Note: the PDK is modified. The flow below ran on ASAP7 with modified .lib files, in which the cells' delays, pin capacitances and power were randomly rescaled. The results are therefore not those of the original ASAP7. The other PDK files (.lef, .gds, wire RC) are unchanged.

--- src/rtl/prog_clock_divider.sv ---
// Runtime-programmable clock divider producing a divided clock, a period tick and
// glitch-free reconfiguration through a shadow register applied only at period boundaries.
module prog_clock_divider #(
   parameter int unsigned CLK_HZ = 50000000,
   parameter int unsigned OUT_HZ = 128000,
   parameter int unsigned WIDTH  = 16
) (
   input  logic             clock,
   input  logic             reset_n,
   input  logic             enable,
   input  logic             sync,
   input  logic             cfg_load,
   input  logic [WIDTH-1:0] div_in,
   input  logic [WIDTH-1:0] high_in,
   output logic             clk_out,
   output logic             tick,
   output logic             cfg_pending
);

   localparam int unsigned DEFAULT_DIV = CLK_HZ / OUT_HZ;
   localparam logic [WIDTH-1:0] DefDiv  = WIDTH'(DEFAULT_DIV);
   localparam logic [WIDTH-1:0] DefHigh = WIDTH'(DEFAULT_DIV / 2);
   localparam logic [WIDTH-1:0] MinDiv  = WIDTH'(2);

   if (DEFAULT_DIV < 2 || 64'(DEFAULT_DIV) > ((64'(1) << WIDTH) - 64'(1))) begin : g_bad_div
      $error("prog_clock_divider: CLK_HZ/OUT_HZ must lie in 2..2**WIDTH-1");
   end

   typedef enum logic {StIdle, StRun} state_e;

   state_e           state_q, state_d;
   logic [WIDTH-1:0] cnt_q, cnt_d;
   logic [WIDTH-1:0] div_act_q, div_act_d;
   logic [WIDTH-1:0] high_act_q, high_act_d;
   logic [WIDTH-1:0] div_sh_q, div_sh_d;
   logic [WIDTH-1:0] high_sh_q, high_sh_d;
   logic             pend_q, pend_d;
   logic             clk_q, clk_d;
   logic             tick_q, tick_d;
   logic             boundary;

   always_ff @(posedge clock or negedge reset_n) begin
      if (!reset_n) begin
         state_q    <= StIdle;
         cnt_q      <= '0;
         div_act_q  <= DefDiv;
         high_act_q <= DefHigh;
         div_sh_q   <= DefDiv;
         high_sh_q  <= DefHigh;
         pend_q     <= 1'b0;
         clk_q      <= 1'b0;
         tick_q     <= 1'b0;
      end else begin
         state_q    <= state_d;
         cnt_q      <= cnt_d;
         div_act_q  <= div_act_d;
         high_act_q <= high_act_d;
         div_sh_q   <= div_sh_d;
         high_sh_q  <= high_sh_d;
         pend_q     <= pend_d;
         clk_q      <= clk_d;
         tick_q     <= tick_d;
      end
   end

   always_comb begin
      state_d    = state_q;
      cnt_d      = cnt_q;
      div_act_d  = div_act_q;
      high_act_d = high_act_q;
      div_sh_d   = div_sh_q;
      high_sh_d  = high_sh_q;
      pend_d     = pend_q;
      clk_d      = 1'b0;
      tick_d     = 1'b0;
      boundary   = 1'b0;

      if (!enable) begin
         state_d = StIdle;
         cnt_d   = '0;
      end else if (state_q == StIdle) begin
         state_d  = StRun;
         cnt_d    = '0;
         boundary = 1'b1;
      end else if (sync || (cnt_q == div_act_q - 1'b1)) begin
         cnt_d    = '0;
         boundary = 1'b1;
      end else begin
         cnt_d = cnt_q + 1'b1;
      end

      // Apply uses the shadow as it stood before this cycle's load.
      if (boundary && pend_q) begin
         div_act_d  = div_sh_q;
         high_act_d = high_sh_q;
         pend_d     = 1'b0;
      end

      if (cfg_load) begin
         div_sh_d  = (div_in < MinDiv) ? MinDiv : div_in;
         high_sh_d = high_in;
         pend_d    = 1'b1;
      end

      if (enable) begin
         clk_d  = (cnt_d < high_act_d);
         tick_d = (cnt_d == '0);
      end
   end

   assign clk_out     = clk_q;
   assign tick        = tick_q;
   assign cfg_pending = pend_q;

endmodule
--- config.mk ---
export PLATFORM = asap7
export DESIGN_NAME = prog_clock_divider
export DESIGN_NICKNAME = d
export VERILOG_FILES = /design/src/rtl/prog_clock_divider.sv
export SDC_FILE = /design/constraint.sdc
export NUM_CORES = 1
export LEC_CHECK = 0
export ABC_AREA = 1
export BC_NLDM_LIB_FILES = /design/modified/asap7sc7p5t_AO_RVT_FF_nldm_211120.lib /design/modified/asap7sc7p5t_INVBUF_RVT_FF_nldm_220122.lib /design/modified/asap7sc7p5t_OA_RVT_FF_nldm_211120.lib /design/modified/asap7sc7p5t_SIMPLE_RVT_FF_nldm_211120.lib /design/modified/asap7sc7p5t_SEQ_RVT_FF_nldm_220123.lib
export BUFFER_PORTS_ARGS = -buffer_cell BUFx2_ASAP7_75t_R
export CAP_MARGIN = 30
export CORE_MARGIN = 1.5
export CORE_UTILIZATION = 61
export CORNER = BC
export DETAILED_ROUTE_END_ITERATION = 8
export PLACE_DENSITY = 0.82
export SLEW_MARGIN = 5
export SYNTH_ARGS = -nofsm -noshare
export SYNTH_HDL_FRONTEND = slang
export SYNTH_SLANG_ARGS = --single-unit
--- constraint.sdc ---
# times in ps, capacitances in fF
create_clock -name clock -period 460 [get_ports clock]
set_input_delay 46 -clock clock [delete_from_list [all_inputs] [get_ports clock]]
set_output_delay 46 -clock clock [all_outputs]
set_load 0.5 [all_outputs]
--- asap7_excerpts/config.mk ---
# From asap7/config.mk (excerpt)
# A value set with ?= is a default, which the design's own settings replace.
export DONT_USE_CELLS          = *x1p*_ASAP7* *xp*_ASAP7*
export DONT_USE_CELLS          += SDF* ICG*
export IO_PLACER_H             ?= M4
export IO_PLACER_V             ?= M5
export MIN_ROUTING_LAYER       ?= M2
export MIN_CLK_ROUTING_LAYER   ?= M4
export MAX_ROUTING_LAYER       ?= M7
--- asap7_excerpts/tech.lef ---
# From asap7/lef/asap7_tech_1x_201209.lef (excerpt)
LAYER M2
  TYPE ROUTING ;
  DIRECTION HORIZONTAL ;
  WIDTH 0.018 ;
  PITCH 0.045 0.036 ;
END M2
LAYER M3
  TYPE ROUTING ;
  DIRECTION VERTICAL ;
  PITCH 0.036 ;
  WIDTH 0.018 ;
END M3
LAYER M4
  TYPE ROUTING ;
  DIRECTION HORIZONTAL ;
  PITCH 0.048 ;
  WIDTH 0.024 ;
END M4
LAYER M5
  TYPE ROUTING ;
  DIRECTION VERTICAL ;
  PITCH 0.048 ;
  WIDTH 0.024 ;
END M5
LAYER M6
  TYPE ROUTING ;
  DIRECTION HORIZONTAL ;
  PITCH 0.064 ;
  WIDTH 0.032 ;
END M6
LAYER M7
  TYPE ROUTING ;
  DIRECTION VERTICAL ;
  PITCH 0.064 ;
  WIDTH 0.032 ;
  TYPE ROUTING ;
  DIRECTION VERTICAL ;
END M7
# From asap7/lef/asap7sc7p5t_28_R_1x_220121a.lef (excerpt)
SITE asap7sc7p5t
  CLASS CORE ;
  SIZE 0.054 BY 0.270 ;
END asap7sc7p5t
--- asap7_excerpts/setRC.tcl ---
# From asap7/setRC.tcl (excerpt)
# Resistance in kohm and capacitance in fF, per um of wire. Final timing uses extracted values instead.
set_layer_rc -layer M2 -resistance 4.62311E-02 -capacitance 1.84542E-01
set_layer_rc -layer M3 -resistance 3.63251E-02 -capacitance 1.53955E-01
set_layer_rc -layer M4 -resistance 2.03083E-02 -capacitance 1.89434E-01
set_layer_rc -layer M5 -resistance 1.93005E-02 -capacitance 1.71593E-01
set_layer_rc -layer M6 -resistance 1.18619E-02 -capacitance 1.76146E-01
set_layer_rc -layer M7 -resistance 1.25311E-02 -capacitance 1.47030E-01
set_wire_rc -signal -resistance 3.23151E-02 -capacitance 1.73323E-01
set_wire_rc -clock -resistance 5.13971E-02 -capacitance 1.44549E-01
--- asap7_excerpts/modified/cells.lib ---
/* modified .lib: these are not the original PDK's values */
/* Excerpt of the modified library that the flow read. It holds, for a selection of cell families,
   the type with the most total area after synthesis of run 1. It also covers part of the worst
   setup path after layout of run 1. Some of that path's arcs have their delay table, with only the
   index points near the path's slews and loads. The other tables are samples, cut to their first
   index points. All files have the units and conditions of the first. Other cells, attributes and
   tables are omitted. */
/* /design/modified/asap7sc7p5t_AO_RVT_FF_nldm_211120.lib (modified) */
library (asap7sc7p5t_AO_RVT_FF_nldm_211120) {
  delay_model : table_lookup;
  capacitive_load_unit (1,ff);
  leakage_power_unit : "1pW";
  time_unit : "1ps";
  voltage_unit : "1V";
  input_threshold_pct_fall : 50;
  input_threshold_pct_rise : 50;
  nom_voltage : 0.77;
  output_threshold_pct_fall : 50;
  output_threshold_pct_rise : 50;
  slew_lower_threshold_pct_fall : 10;
  slew_lower_threshold_pct_rise : 10;
  slew_upper_threshold_pct_fall : 90;
  slew_upper_threshold_pct_rise : 90;
  lu_table_template (delay_template_7x7_x1) {
    variable_1 : input_net_transition;
    variable_2 : total_output_net_capacitance;
  }
  cell (AO21x1_ASAP7_75t_R) {
    area : 0.08748;
    leakage_power () {
      value : 62.3315;
    }
    pin (Y) {
      direction : output;
      function : "(A1 * A2) + (B)";
    }
    pin (A1) {
      direction : input;
      capacitance : 0.874211;
    }
    pin (A2) {
      direction : input;
      capacitance : 0.894184;
    }
    pin (B) {
      direction : input;
      capacitance : 0.894593;
    }
  }
  cell (AOI21x1_ASAP7_75t_R) {
    area : 0.11664;
    pin (Y) {
      direction : output;
      function : "(!A1 * !B) + (!A2 * !B)";
      timing () {
        related_pin : "A1";
        timing_sense : negative_unate;
        timing_type : combinational;
        cell_rise (delay_template_7x7_x1) {
          index_1 ("10, 20");
          index_2 ("0.72, 1.44");
          values ( \
            "7.73791, 9.66614", \
            "9.1403, 11.4137" \
          );
        }
      }
    }
    pin (A1) {
      direction : input;
      capacitance : 1.7481;
    }
    pin (A2) {
      direction : input;
      capacitance : 1.53658;
    }
    pin (B) {
      direction : input;
      capacitance : 1.75068;
    }
  }
}
/* /design/modified/asap7sc7p5t_INVBUF_RVT_FF_nldm_220122.lib (modified) */
library (asap7sc7p5t_INVBUF_RVT_FF_nldm_211120) {
  lu_table_template (delay_template_7x7_x1) {
    variable_1 : input_net_transition;
    variable_2 : total_output_net_capacitance;
  }
  cell (BUFx2_ASAP7_75t_R) {
    area : 0.0729;
    leakage_power () {
      value : 95.6765;
    }
    pin (Y) {
      direction : output;
      function : "A";
    }
    pin (A) {
      direction : input;
      capacitance : 0.802088;
    }
  }
  cell (BUFx3_ASAP7_75t_R) {
    area : 0.08748;
    pin (Y) {
      direction : output;
      function : "A";
      timing () {
        related_pin : "A";
        timing_sense : positive_unate;
        timing_type : combinational;
        cell_fall (delay_template_7x7_x1) {
          index_1 ("40, 80");
          index_2 ("11.52, 23.04");
          values ( \
            "37.7416, 48.8749", \
            "46.137, 57.356" \
          );
        }
      }
    }
    pin (A) {
      direction : input;
      capacitance : 0.963983;
    }
  }
  cell (INVx1_ASAP7_75t_R) {
    area : 0.04374;
    leakage_power () {
      value : 35.2255;
    }
    pin (Y) {
      direction : output;
      function : "!A";
      timing () {
        related_pin : "A";
        timing_sense : negative_unate;
        timing_type : combinational;
        cell_rise (delay_template_7x7_x1) {
          index_1 ("5, 10");
          index_2 ("0.72, 1.44, 2.88");
          values ( \
            "5.14806, 7.10554, 10.9386", \
            "6.61307, 8.77241, 12.5882" \
          );
        }
      }
    }
    pin (A) {
      direction : input;
      capacitance : 0.663205;
    }
  }
}
/* /design/modified/asap7sc7p5t_OA_RVT_FF_nldm_211120.lib (modified) */
library (asap7sc7p5t_OA_RVT_FF_nldm_211120) {
  lu_table_template (delay_template_7x7_x1) {
    variable_1 : input_net_transition;
    variable_2 : total_output_net_capacitance;
  }
  power_lut_template (power_template_7x7_x1) {
    variable_1 : input_transition_time;
    variable_2 : total_output_net_capacitance;
  }
  cell (OAI21x1_ASAP7_75t_R) {
    area : 0.11664;
    leakage_power () {
      value : 47.6188;
    }
    pin (Y) {
      direction : output;
      function : "(!A1 * !A2) + (!B)";
      timing () {
        related_pin : "A2";
        timing_sense : negative_unate;
        timing_type : combinational;
        cell_fall (delay_template_7x7_x1) {
          index_1 ("10, 20, 40");
          index_2 ("1.44, 2.88, 5.76, 11.52");
          values ( \
            "8.27796, 11.0868, 16.636, 27.6433", \
            "9.74803, 12.8315, 18.5847, 29.5988", \
            "11.8828, 15.5316, 21.9138, 33.5556" \
          );
        }
      }
      internal_power () {
        related_pin : "B";
        when : "(!A1 * A2)";
        rise_power (power_template_7x7_x1) {
          index_1 ("5, 10, 20");
          index_2 ("0.72, 1.44");
          values ( \
            "0.327282, 0.33361", \
            "0.3197, 0.323518", \
            "0.31979, 0.322688" \
          );
        }
      }
    }
    pin (A1) {
      direction : input;
      capacitance : 1.15247;
    }
    pin (A2) {
      direction : input;
      capacitance : 1.0034;
    }
    pin (B) {
      direction : input;
      capacitance : 1.28237;
    }
  }
}
/* /design/modified/asap7sc7p5t_SIMPLE_RVT_FF_nldm_211120.lib (modified) */
library (asap7sc7p5t_SIMPLE_RVT_FF_nldm_250407) {
  lu_table_template (delay_template_7x7) {
    variable_1 : input_net_transition;
    variable_2 : total_output_net_capacitance;
  }
  power_lut_template (power_template_7x7) {
    variable_1 : input_transition_time;
    variable_2 : total_output_net_capacitance;
  }
  cell (AND2x2_ASAP7_75t_R) {
    area : 0.08748;
    cell_leakage_power : 48.4364;
    leakage_power () {
      value : 48.4364;
    }
    pin (Y) {
      direction : output;
      function : "(A * B)";
      timing () {
        related_pin : "A";
        timing_sense : positive_unate;
        timing_type : combinational;
        cell_rise (delay_template_7x7) {
          index_1 ("5, 10, 20");
          index_2 ("1.44, 2.88");
          values ( \
            "22.1363, 25.9267", \
            "23.6138, 27.4006", \
            "26.2507, 30.0576" \
          );
        }
      }
    }
    pin (A) {
      direction : input;
      capacitance : 0.63339;
    }
    pin (B) {
      direction : input;
      capacitance : 0.646252;
    }
  }
  cell (NAND2x1_ASAP7_75t_R) {
    area : 0.08748;
    cell_leakage_power : 54.7671;
    leakage_power () {
      value : 54.7671;
    }
    pin (Y) {
      direction : output;
      function : "(!A) + (!B)";
    }
    pin (A) {
      direction : input;
      capacitance : 1.43504;
    }
    pin (B) {
      direction : input;
      capacitance : 1.43713;
    }
  }
  cell (NAND2x2_ASAP7_75t_R) {
    area : 0.1458;
    pin (Y) {
      direction : output;
      function : "(!A) + (!B)";
      timing () {
        related_pin : "A";
        timing_sense : negative_unate;
        timing_type : combinational;
        cell_rise (delay_template_7x7) {
          index_1 ("40, 80, 160");
          index_2 ("2.88, 5.76");
          values ( \
            "26.913, 34.3127", \
            "36.6387, 46.3663", \
            "51.2364, 64.0244" \
          );
        }
      }
    }
    pin (A) {
      direction : input;
      capacitance : 2.79179;
    }
    pin (B) {
      direction : input;
      capacitance : 2.95494;
    }
  }
  cell (NOR2x1_ASAP7_75t_R) {
    area : 0.08748;
    cell_leakage_power : 33.0285;
    leakage_power () {
      value : 33.0285;
    }
    pin (Y) {
      direction : output;
      function : "(!A * !B)";
      timing () {
        related_pin : "B";
        timing_sense : negative_unate;
        timing_type : combinational;
        cell_fall (delay_template_7x7) {
          index_1 ("10, 20, 40");
          index_2 ("0.72, 1.44, 2.88, 5.76");
          values ( \
            "7.30655, 9.34449, 12.9566, 19.9613", \
            "9.0746, 11.7693, 16.0786, 23.1866", \
            "11.4497, 14.9524, 20.6076, 29.4107" \
          );
        }
      }
      internal_power () {
        related_pin : "B";
        rise_power (power_template_7x7) {
          index_1 ("5, 10");
          index_2 ("0.72, 1.44, 2.88");
          values ( \
            "0.536155, 0.548545, 0.558511", \
            "0.522379, 0.532654, 0.546196" \
          );
        }
      }
    }
    pin (A) {
      direction : input;
      capacitance : 1.03497;
    }
    pin (B) {
      direction : input;
      capacitance : 1.04898;
    }
  }
  cell (OR4x1_ASAP7_75t_R) {
    area : 0.10206;
    cell_leakage_power : 45.7544;
    leakage_power () {
      value : 45.7544;
    }
    pin (Y) {
      direction : output;
      function : "(A) + (B) + (C) + (D)";
      timing () {
        related_pin : "A";
        timing_sense : positive_unate;
        timing_type : combinational;
        cell_fall (delay_template_7x7) {
          index_1 ("5, 10");
          index_2 ("1.44, 2.88, 5.76");
          values ( \
            "20.6427, 24.5986, 31.2511", \
            "21.5274, 25.4743, 32.1265" \
          );
        }
      }
    }
    pin (A) {
      direction : input;
      capacitance : 0.65693;
    }
    pin (B) {
      direction : input;
      capacitance : 0.613645;
    }
    pin (C) {
      direction : input;
      capacitance : 0.612334;
    }
    pin (D) {
      direction : input;
      capacitance : 0.630443;
    }
  }
  cell (TIEHIx1_ASAP7_75t_R) {
    area : 0.04374;
    cell_leakage_power : 0.812955;
    leakage_power () {
      value : 0.812955;
    }
    pin (H) {
      direction : output;
      function : "1";
    }
  }
  cell (XOR2x2_ASAP7_75t_R) {
    area : 0.16038;
    cell_leakage_power : 100.941;
    leakage_power () {
      value : 100.941;
    }
    pin (Y) {
      direction : output;
      function : "(A * !B) + (!A * B)";
      timing () {
        related_pin : "A";
        timing_sense : non_unate;
        timing_type : combinational;
        cell_rise (delay_template_7x7) {
          index_1 ("5, 10");
          index_2 ("1.44, 2.88");
          values ( \
            "35.9105, 39.9295", \
            "38.1916, 42.217" \
          );
        }
      }
    }
    pin (A) {
      direction : input;
      capacitance : 1.35432;
    }
    pin (B) {
      direction : input;
      capacitance : 1.47117;
    }
  }
}
/* /design/modified/asap7sc7p5t_SEQ_RVT_FF_nldm_220123.lib (modified) */
library (asap7sc7p5t_SEQ_RVT_FF_nldm_220123) {
  lu_table_template (delay_template_7x7) {
    variable_1 : input_net_transition;
    variable_2 : total_output_net_capacitance;
  }
  power_lut_template (passive_power_template_7x1) {
    variable_1 : input_transition_time;
  }
  cell (DFFASRHQNx1_ASAP7_75t_R) {
    area : 0.37908;
    leakage_power () {
      value : 141.097;
    }
    pin (QN) {
      direction : output;
      function : "IQN";
      timing () {
        related_pin : "CLK";
        timing_sense : non_unate;
        timing_type : rising_edge;
        cell_fall (delay_template_7x7) {
          index_1 ("20, 40");
          index_2 ("5.76, 11.52, 23.04");
          values ( \
            "63.1592, 79.313, 108.125", \
            "67.4704, 83.6341, 112.481" \
          );
        }
      }
    }
    pin (CLK) {
      direction : input;
      capacitance : 0.568562;
      internal_power () {
        when : "(!D * !RESETN * !SETN * !QN)";
        rise_power (passive_power_template_7x1) {
          index_1 ("5, 10, 20");
          values ( \
            "0.25422, 0.250542, 0.246979" \
          );
        }
      }
    }
    pin (D) {
      direction : input;
      capacitance : 0.704475;
    }
    pin (RESETN) {
      direction : input;
      capacitance : 0.907287;
    }
    pin (SETN) {
      direction : input;
      capacitance : 1.31584;
    }
    ff (IQN,IQNN) {
      clear : "!SETN";
      clocked_on : "CLK";
      next_state : "!D";
      preset : "!RESETN";
    }
  }
}
The following results are with the modified .lib, not the original.
Word level (Yosys, flattened, before mapping)
Cells that the tools add are included.

word-level totals
  bits in registers = 84
  input bits = 37
  output and inout bits = 3
  logic and storage cells = 31

operators by class
  $add $sub $neg = 2
  order comparisons = 2
  equality and inequality tests = 1
  mux-type cells = 13
  reductions and logical operators = 4

operators by type and width
  operator                 number
  $mux W16                 5
  $add A16 B1 Y16 const B  1
  $eq A16 B16 Y1           1
  $logic_not A16 Y1        1
  $lt A16 B16 Y1           1
  $lt A16 B2 Y1 const B    1
  $sub A16 B1 Y16 const B  1
  $mux W1                  8
  $reduce_bool A2 Y1       1
  $logic_and A1 B1 Y1      1
  $logic_or A1 B1 Y1       1

Depth between registers and ports, before layout
Gate-level depths: netlist of run 1.

  word-level depth = 10
  depth in mapped cells = 20
  depth with buffers taken out = 19

Worst setup path after synthesis of run 1
Ideal clock, no wire load.

  path type = flip-flop to flip-flop
  start point = register div_act_q[2]
  end point = register clk_q (netlist: clk_out)
  setup time = 15.6 ps
  arrival = 364.9 ps
  required time = 444.4 ps
  path slack = 79.5 ps
  cell stages (with the launch flop) = 20
  buffers on the path = 3
  cell sequence = DFFASRHQNx1 > NAND2x2 > OR2x2 > BUFx6f > NOR2x2 > AOI21x1 > NOR2x1 > OR3x1 > OR4x1 > NOR2x2 > OAI21x1 > BUFx6f > BUFx6f > NOR2x1 > OAI21x1 > NAND2x1 > NOR2x1 > AOI21x1 > OAI21x1 > AOI21x1

between the ends
  longest elaborated chain between the ends = 10
  elaborated cells between the ends (all ways) = 13
  those cells by class = 1 x add/sub; 1 x order compare; 1 x eq/ne; 8 x mux; 2 x reduce/logical

ends and longest elaborated chain
  element                 RTL line  RTL
  from (decl)             33        logic [WIDTH-1:0] div_act_q, div_act_d;
  from (signal assigned)  46        div_act_q <= DefDiv;
  from (signal assigned)  56        div_act_q <= div_act_d;
  $sub A16 B1 Y16 *       85        end else if (sync || (cnt_q == div_act_q - 1'b1)) begin
  $eq A16 B16 Y1 *        85
  $logic_or A1 B1 Y1 *    85
  $mux W1                 85
  $mux W1                 81        end else if (state_q == StIdle) begin
  $mux W1                 78        if (!enable) begin
  $logic_and A1 B1 Y1     93        if (boundary && pend_q) begin
  $mux W16                93
  $lt A16 B16 Y1 *        106       clk_d = (cnt_d < high_act_d);
  $mux W1 *               105       if (enable) begin
  net clk_d               38        logic clk_q, clk_d;
  to (signal assigned)    61        clk_q <= clk_d;
  to (decl)               38

Mark *: on every way through the listed nets, which the timed path passes. The rest lies on a longest branch.
A chain may end at the register's enable or synchronous reset.

Worst setup path in the final report of run 1
Ends and elaborated chain as after synthesis.

Use of the excerpt's cells after synthesis of run 1
instances and area
  cell type         number  total area (um2)
  DFFASRHQNx1       84      31.843
  NOR2x1            145     12.685
  OAI21x1           73      8.515
  AO21x1            56      4.899
  INVx1             92      4.024
  AOI21x1           29      3.383
  OR4x1             20      2.041
  XOR2x2            11      1.764
  NAND2x1           20      1.750
  BUFx2             13      0.948
  NAND2x2           4       0.583
  AND2x2            5       0.437
  BUFx3             2       0.175
  TIEHIx1           1       0.044
  other types (15)  64      7.494
  total             619     80.584

Cell delays on the worst setup path of the routed design of run 1
Loads are pin plus wire capacitance. Wire resistance can move a delay away from a plain table lookup.

start of the path
  path type = flip-flop to flip-flop
  clock arrival at the launching flip-flop = 65.3 ps

arc by arc
  cell type    timing arc  transitions   input wire delay (ps)  input slew (ps)  fanout  load (fF)  cell delay (ps)
  DFFASRHQNx1  CLK -> QN   rise -> fall  0.0                    26.9             4       5.85       64.8
  NAND2x2      A -> Y      fall -> rise  0.2                    43.5             5       4.36       31.5
  OR2x2        B -> Y      rise -> rise  0.4                    36.0             8       9.17       26.6
  NOR2x2       A -> Y      rise -> fall  0.8                    27.1             6       8.64       22.5
  AOI21x1      A2 -> Y     fall -> rise  1.4                    31.4             2       2.62       17.2
  NOR2x1       B -> Y      rise -> fall  0.4                    22.9             1       0.88       10.0
  OR3x1        A -> Y      fall -> fall  0.1                    10.8             1       0.71       16.3
  OR4x1        A -> Y      fall -> fall  0.1                    7.1              2       3.23       25.7
  NOR2x2       B -> Y      fall -> rise  0.2                    19.4             6       6.20       17.0
  OAI21x1      A2 -> Y     rise -> fall  1.3                    25.2             8       9.44       26.2
  BUFx3        A -> Y      fall -> fall  0.8                    48.4             12      14.38      40.6
  NOR2x1       B -> Y      fall -> rise  4.2                    38.5             2       2.22       18.5
  OAI21x1      A2 -> Y     rise -> fall  0.1                    24.4             2       2.85       13.3
  NAND2x1      A -> Y      fall -> rise  0.2                    23.9             1       1.11       20.0
  NOR2x1       B -> Y      rise -> fall  0.0                    21.1             1       1.62       12.4
  AOI21x1      A2 -> Y     fall -> rise  0.1                    14.1             1       2.23       12.9
  OAI21x1      A2 -> Y     rise -> fall  0.6                    19.1             1       1.99       10.7
  AOI21x1      A1 -> Y     fall -> rise  0.2                    14.3             1       0.84       8.7

end of the path
  arrival = 471.1 ps
  required time = 509.9 ps
  path slack = 38.8 ps

The following results are with the modified .lib, not the original.
==> impl_metrics.ini, run 1 <==
[yosys]
synth_top_area_frac = 0.395
syn_inst = 619
yosysSeqAreaShare = 0.395
synth.distinct_cells = 29
syn_area_per_cell_um2 = 0.130
yosysWarnings = 1
yosysTopAreaCell = DFFASRHQNx1
synth.area.top_cells = DFFASRHQNx1 40%, NOR2x1 16%, OAI21x1 11%
ys_ff_latch = 84
syn_area_um2 = 80.6

[detailed_routing]
routedWlPerCell_um = 1.82
dr_wl_m4_um = 156
drtIter0Drc = 133
drt_wl_total_mm = 1.58
antenna_left = 0
wl_m3_um = 789
top_layer_used = M5
drc = 0
vias = 5637
routed_via_density = 6.52
drtPass1Iterations = 3
wl_m2_um = 592

[power_and_ir_drop]
leakagePower_uw = 0.0324
ir_drop_v = 0.00259
p_per_area_nw_per_um2 = 6880

[run]
drv_cap = 0

[timing]
hold_viol_final = 0
slew_violations = 0
hold_ws_ps = 5.87
rsz0062_at_grt = no
setup_violations = 0
max_freq_mhz = 2370
worst_slew_pin_slew_ps = 233
min_period_over_period = 0.916
tns_ps = 0
slew_headroom = 0.273
finalCriticalPeriod_ps = 421
skew_ps = 5.26

[clocking]
ctsResizeCount = 0
htree_levels = 3
clk_pin_slew_ps = 27
clkLatencyLatePin_ps = 65
clock-sinks = 84
cts_tree = done
cts_buffers = 9
clk_path_buf_depth = 2
cts_root_buffer = BUFx4

[critical_path]
endpoint_kind = flip-flop
startpoint = div_act_q[2]
critical_path_arrival_ps = 471
path_max_fanout = 12
cp.required_ps = 510
rrSetupSlack_ps = 39
startpoint_type = flip-flop
r2r_start = div_act_q[2]
critical_path_class = flip-flop to flip-flop

[outcome]
status = completed

[place]
portBuffers = 39
placedCellCount = 814
gp_congestion = 0.560
placed_cell_area_um2 = 88.6
dp_hpwl_mm = 1.22

[global_routing]
grt_max_degree = 55
overflow = 0
grt.total_usage = 0.0938
grt_pass1_wl_mm = 2.55
grt_pass1_vias = 5272

[cells_and_area]
most-common-layout-cells = 145 x NOR2x1, 93 x INVx1, 84 x DFFASRHQNx1, 84 x TIEHIx1, 73 x OAI21x1
fin_cells = 864
nNetsFinal = 812
utilization = 0.713
design_area_um2 = 92.6
syn2layout_area_growth_pct = 14.9
drive_above_1_share = 0.194
mostFrequentLayoutCell = NOR2x1
n_fill_cell = 650
diodes = 0

[die]
num_rows = 42
start_util = 0.621
die_h_um = 14.5
core_um2 = 130
chipWidth_um = 14.5
dieArea_um2 = 210
ios = 40

[hold_path]
hold_class = input pin to asynchronous set/reset pin
## synthesized netlist by cell type (all sizes together)
master	number
NOR2	149
INV	97
DFFASRHQN	84
OAI21	73
AO21	56
AOI21	29
NAND2	24
OR4	20
BUF	19
OR2	15
XOR2	11
NOR3	9
OR3	7
AND2	6
OR5	4
OA211	3
OA21	3
OAI22	3
XNOR2	3
AND3	1
AO31	1
NAND3	1
TIEHI	1
## cells by family after synthesis
| kind of cell | Yosys count | synth area share |
|---|---|---|
| AO/OA/AOI/OAI | 168 | 0.225 |
| XOR/XNOR | 14 | 0.0279 |
| buffers and inverters | 116 | 0.0747 |
| flip-flops | 84 | 0.395 |
| other | 1 | 0.000543 |
| AND/OR/NAND/NOR | 236 | 0.277 |
## path summary, 6_finish.rpt
| check | depth (start not counted) | endpoint |
|---|---|---|
| min | 1 | div_act_q[11] |
| max in group asynchronous | 2 | high_sh_q[1] |
| max reg2reg | 17 | clk_out |
| min reg2reg | 1 | div_act_q[3] |
| max | 17 | clk_out |
| min in group clock | 4 | cnt_q[11] |
## per-layer routing
| metal | up-vias | GRT usage |
|---|---|---|
| M1 | 2216 | - |
| M2 | 3075 | 0.221 |
| M3 | 318 | 0.189 |
| M4 | 28 | 0.0235 |
| M5 | 0 | 0.0238 |
| M6 | 0 | 0 |
| M7 | - | 0 |
## layout make-up
| class | count | area, µm² | area share |
|---|---|---|---|
| timing repair buffer | 81 | 6.09 | 0.0658 |
| clock inverter | 5 | 0.350 | 0.00378 |
| multi-input combinational | 418 | 42.7 | 0.461 |
| tap | 84 | 2.45 | 0.0264 |
| sequential | 84 | 31.8 | 0.344 |
| tie | 84 | 3.67 | 0.0397 |
| inverter | 97 | 4.32 | 0.0466 |
| clock buffer | 11 | 1.21 | 0.0131 |
## flip-flops by register name, indices dropped and copies added (netlist names)
register     flops
clk_out          1
high_act_q      16
state_q          1
tick             1
div_sh_q        16
cnt_q           16
cfg_pending      1
div_act_q       16
high_sh_q       16
## timing repair
action / 4_1_cts / 5_1_grt
endpoints found under the hold margin: 33 / 0
hold buffers: 34 / 0
setup buffers: 0 / 0
## worst max-delay path: stages (launching register included)
cell,delay [ps]
DFFASRHQNx1,65
NAND2x2,32
OR2x2,27
NOR2x2,22
AOI21x1,17
NOR2x1,10
OR3x1,16
OR4x1,26
NOR2x2,17
OAI21x1,26
BUFx3,41
NOR2x1,18
OAI21x1,13
NAND2x1,20
NOR2x1,12
AOI21x1,13
OAI21x1,11
AOI21x1,9
## power breakdown
part	switching, µW	leakage [µW]	internal (µW)
combinational	157	0.0241	81.6
clock	110	0.00129	68.4
sequential	32.5	0.00704	187
## metrics by stage
step,setup WS [ps],power (µW)
4_1_cts,45.8,636
5_1_grt,27.5,659
3_5_place_dp,52.5,454
3_3_place_gp,58.2,450
6_report,38.8,637
2_1_floorplan,79.5,422
(Power assumes the default switching activity.)
==> inputs of run 2 (changes only) <==
PLACE_DENSITY = 0.94   (was 0.82)
The following results are with the modified .lib, not the original.
==> impl_metrics.ini, run 2 (same netlist as run 1, synthesis figures left out) <==
[outcome]
status = completed

[critical_path]
cp.required_ps = 510
r2r-end = clk_out
path_max_fanout = 8
r2r_start = div_act_q[2]
rrSetupSlack_ps = 35
endpoint_kind = flip-flop
critical_path_class = flip-flop to flip-flop
critical_path_arrival_ps = 476
r2r_cells = 16
startpoint_type = flip-flop

[cells_and_area]
nNetsFinal = 813
utilization = 0.717
drive_above_1_share = 0.193
syn2layout_area_growth_pct = 15.5
seq_area_um2 = 31.8
most-common-layout-cells = 145 x NOR2x1, 94 x INVx1, 84 x DFFASRHQNx1, 84 x TIEHIx1
mostFrequentLayoutCell = NOR2x1
n_fill_cell = 534
multi_input_area_um2 = 42.7
diodes = 0
fin_cells = 865

[power_and_ir_drop]
ir_drop_v = 0.00295
internal_power_uw = 339
pwr-share-comb = 0.380
p_per_area_nw_per_um2 = 6890
swShare = 0.472
p_clk_frac = 0.277
p_seq_frac = 0.343
leakagePower_uw = 0.0330
power.switching_uw = 302

[global_routing]
grt_pass1_wl_mm = 2.73
grt_pass1_vias = 5599
grt.total_usage = 0.0996
overflow = 0
grt_max_degree = 47

[timing]
slew_violations = 0
max_freq_mhz = 2350
tns_ps = 0
hold_viol_final = 0
min_period_over_period = 0.925
finalCriticalPeriod_ps = 425
hold_ws_ps = 5.17
rsz0062_at_grt = no
slew_headroom = 0.326
skew_ps = 5.47
setup_violations = 0
worst_slew_pin_slew_ps = 216

[detailed_routing]
routed_via_density = 6.88
vias = 5954
drtPass1Iterations = 4
drtIter0Drc = 139
antenna_left = 0
routedWlPerCell_um = 1.93
drt_wl_total_mm = 1.67
drc = 0

[clocking]
htree_levels = 3
cts_tree = done
clock-sinks = 84
clk_pin_slew_ps = 25
ctsResizeCount = 0
clk_path_buf_depth = 2
cts_buffers = 9
clkLatencyLatePin_ps = 65
cts_root_buffer = BUFx4

[place]
placedCellCount = 814
dp_hpwl_mm = 1.26
gp_congestion = 0.585
portBuffers = 39

[die]
ios = 40
start_util = 0.621
dieArea_um2 = 210
num_rows = 42
die_h_um = 14.5
core_um2 = 130
chipWidth_um = 14.5

[run]
drv_cap = 0

[hold_path]
hold_class = input pin to asynchronous set/reset pin
## run 2: worst max-delay path, stage by stage (launching register included)
cell	delay, ps
DFFASRHQNx1	64
NAND2x2	32
OR2x2	27
NOR2x2	23
AOI21x1	17
NOR2x1	10
OR3x1	16
OR4x1	26
OAI21x1	36
NOR2x2	42
NAND2x1	36
INVx2	15
OAI21x1	15
NOR2x1	14
AOI21x1	11
OAI21x1	10
AOI21x1	10
## run 2: worst max-delay path by stage
| stage | from | to | slack, ps |
|---|---|---|---|
| 2_1_floorplan | div_act_q[2] | clk_out | 79 |
| 3_5_place_dp | div_act_q[2] | clk_out | 51 |
| 5_1_grt | div_act_q[3] | clk_out | 24 |
| 4_1_cts | div_act_q[2] | clk_out | 44 |
| 3_3_place_gp | div_act_q[2] | clk_out | 59 |
| 6_report | div_act_q[2] | clk_out | 35 |
## run 2: cell type report
cell class	instances	share of cell area
tie cells	84	0.0395
clock buffers	11	0.0130
flip-flops and latches	84	0.342
inverters	97	0.0464
well taps	84	0.0263
multi-input cells	418	0.458
clock inverters	5	0.00376
repair buffers	82	0.0706
## run 2: what timing repair did
| action | in CTS | in global routing |
|---|---|---|
| setup buffers | 0 | 0 |
| hold buffers | 35 | 0 |
| hold endpoints to repair | 51 | 0 |
## run 2: through the flow
stage	total power (µW)	cell area, µm²	worst slack (ps)
2_1_floorplan	422	84.2	79.5
3_3_place_gp	448	88.5	59.2
3_5_place_dp	456	89.0	51.3
4_1_cts	637	93.1	43.9
5_1_grt	662	93.1	24.0
6_report	641	93.1	34.7
## run 2: power by group through the flow
stage,sequential (µW),combinational (µW),clock (µW)
2_1_floorplan,220,201,0
3_3_place_gp,224,225,0
3_5_place_dp,224,232,0
4_1_cts,220,240,177
5_1_grt,222,254,186
6_report,220,244,177
## run 2: layer usage
| layer | global-route usage | vias up | wire length, µm |
|---|---|---|---|
| M7 | 0 | - | 0 |
| M6 | 0 | 0 | 1 |
| M5 | 0.0259 | 2 | 51 |
| M4 | 0.0235 | 56 | 197 |
| M3 | 0.218 | 462 | 912 |
| M2 | 0.214 | 3216 | 507 |
| M1 | - | 2218 | - |
==> inputs of run 3 (changes only) <==
CORE_UTILIZATION = 59   (was 61)
PLACE_DENSITY = 0.8   (was 0.94)
The following results are with the modified .lib, not the original.
==> impl_metrics.ini, run 3 (same netlist as run 1, synthesis figures left out) <==
[outcome]
status = completed

[critical_path]
cp.required_ps = 510
startpoint = div_act_q[2]
path_max_fanout = 12
endpoint_kind = flip-flop
r2r_cells = 18
crit_path_end = clk_out
critical_path_class = flip-flop to flip-flop
rrSetupSlack_ps = 47
r2r_start = div_act_q[2]
startpoint_type = flip-flop
r2r-end = clk_out
critical_path_arrival_ps = 463

[die]
start_util = 0.609
core_um2 = 132
die_h_um = 14.7
ios = 40
chipWidth_um = 14.7
dieArea_um2 = 216
num_rows = 42

[detailed_routing]
drtPass1Iterations = 4
antenna_left = 0
drt_wl_total_mm = 1.56
drtIter0Drc = 95
routedWlPerCell_um = 1.80
drc = 0
vias = 5748
routed_via_density = 6.63

[cells_and_area]
mostFrequentLayoutCell = NOR2x1
fin_cells = 867
most-common-layout-cells = 145 x NOR2x1, 93 x INVx1, 84 x DFFASRHQNx1, 84 x TIEHIx1
drive_above_1_share = 0.197
syn2layout_area_growth_pct = 16.1
diodes = 0
n_fill_cell = 688
design_area_um2 = 93.6
seq_area_um2 = 31.8
multi_input_area_um2 = 42.7
nNetsFinal = 815

[clocking]
clkLatencyLatePin_ps = 66
cts_buffers = 9
cts_root_buffer = BUFx4
clock-sinks = 84
htree_levels = 3
cts_tree = done
clk_pin_slew_ps = 28
cts_setup_buffers = 0
clk_path_buf_depth = 2

[timing]
slew_headroom = 0.294
min_period_over_period = 0.897
slew_violations = 0
finalCriticalPeriod_ps = 413
skew_ps = 5.64
max_freq_mhz = 2420
hold_viol_final = 0
rsz0062_at_grt = no
setup_violations = 0
tns_ps = 0
hold_ws_ps = 5.69
worst_slew_pin_slew_ps = 226

[global_routing]
overflow = 0
grt_pass1_vias = 5343
grt_max_degree = 52
grt.total_usage = 0.0926
grt_pass1_wl_mm = 2.57

[place]
gp_congestion = 0.550
placedCellCount = 816
placed_cell_area_um2 = 89.1
portBuffers = 39
dp_hpwl_mm = 1.24

[power_and_ir_drop]
ir_drop_v = 0.00270
p_per_area_nw_per_um2 = 6940
p_total_uw = 650
leakagePower_uw = 0.0333

[run]
drv_cap = 0

[hold_path]
hold_class = input pin to flip-flop
==> run 3: cell types whose count changed in the layout (fill, tap and decap cells not counted), sizes merged <==
cell and change:
BUF +1, CKINVDC +1
==> run 3: report_power, final <==
group	switching, µW	leakage, µW	internal (µW)
sequential	32.6	0.00704	187
clock	115	0.00148	75.0
combinational	157	0.0247	83.6
==> run 3: what timing repair did <==
action / 4_1_cts / 5_1_grt
hold endpoints to repair: 42 / 0
hold buffers: 35 / 0
gates resized for setup: 0 / 0
==> run 3: worst min path at each step <==
| stage | startpoint | endpoint | slack, ps | cells after the start |
|---|---|---|---|---|
| floorplan | reset_n | div_act_q[1] | 19 | 0 |
| global placement | div_sh_q[3] | div_act_q[3] | 40 | 1 |
| detailed placement | div_sh_q[15] | div_act_q[15] | 40 | 1 |
| CTS | high_in[0] | high_sh_q[0] | 6 | 3 |
| global route | high_in[10] | high_sh_q[10] | 3 | 3 |
| finish | high_in[10] | high_sh_q[10] | 6 | 3 |
==> run 3: metrics by stage <==
step                setup slack (ps)  utilization
global placement                63.1        0.670
CTS                             51.1        0.707
finish                          47.2        0.707
detailed placement              56.7        0.674
floorplan                       79.5            -
global route                    28.0        0.707
==> run 3: worst max-delay path: stages (launching register included) <==
cell         delay [ps]
DFFASRHQNx1          63
NAND2x2              32
OR2x2                27
NOR2x2               23
AOI21x1              17
NOR2x1                9
OR3x1                16
OR4x1                26
NOR2x2               16
OAI21x1              31
INVx2                38
NOR2x1               25
OAI21x1              12
INVx1                 8
OAI21x1               9
NOR2x1               11
NOR2x1               10
OAI21x1              10
AOI21x1              10
==> run 3: layout make-up <==
cell class              count  share of cell area
multi-input cells         418               0.456
flip-flops and latches     84               0.340
repair buffers             84              0.0715
inverters                  97              0.0461
tie cells                  84              0.0393
well taps                  84              0.0262
clock buffers              10              0.0132
clock inverters             6             0.00732
==> run 3: layer usage <==
metal,GRT usage,vias up,part of all wire,wire length [µm]
M1,-,2222,-,-
M2,0.222,3124,0.38,588
M3,0.185,364,0.50,777
M4,0.0211,36,0.10,160
M5,0.0236,2,0.023,36
M6,0,0,0,0
M7,0,-,0,0
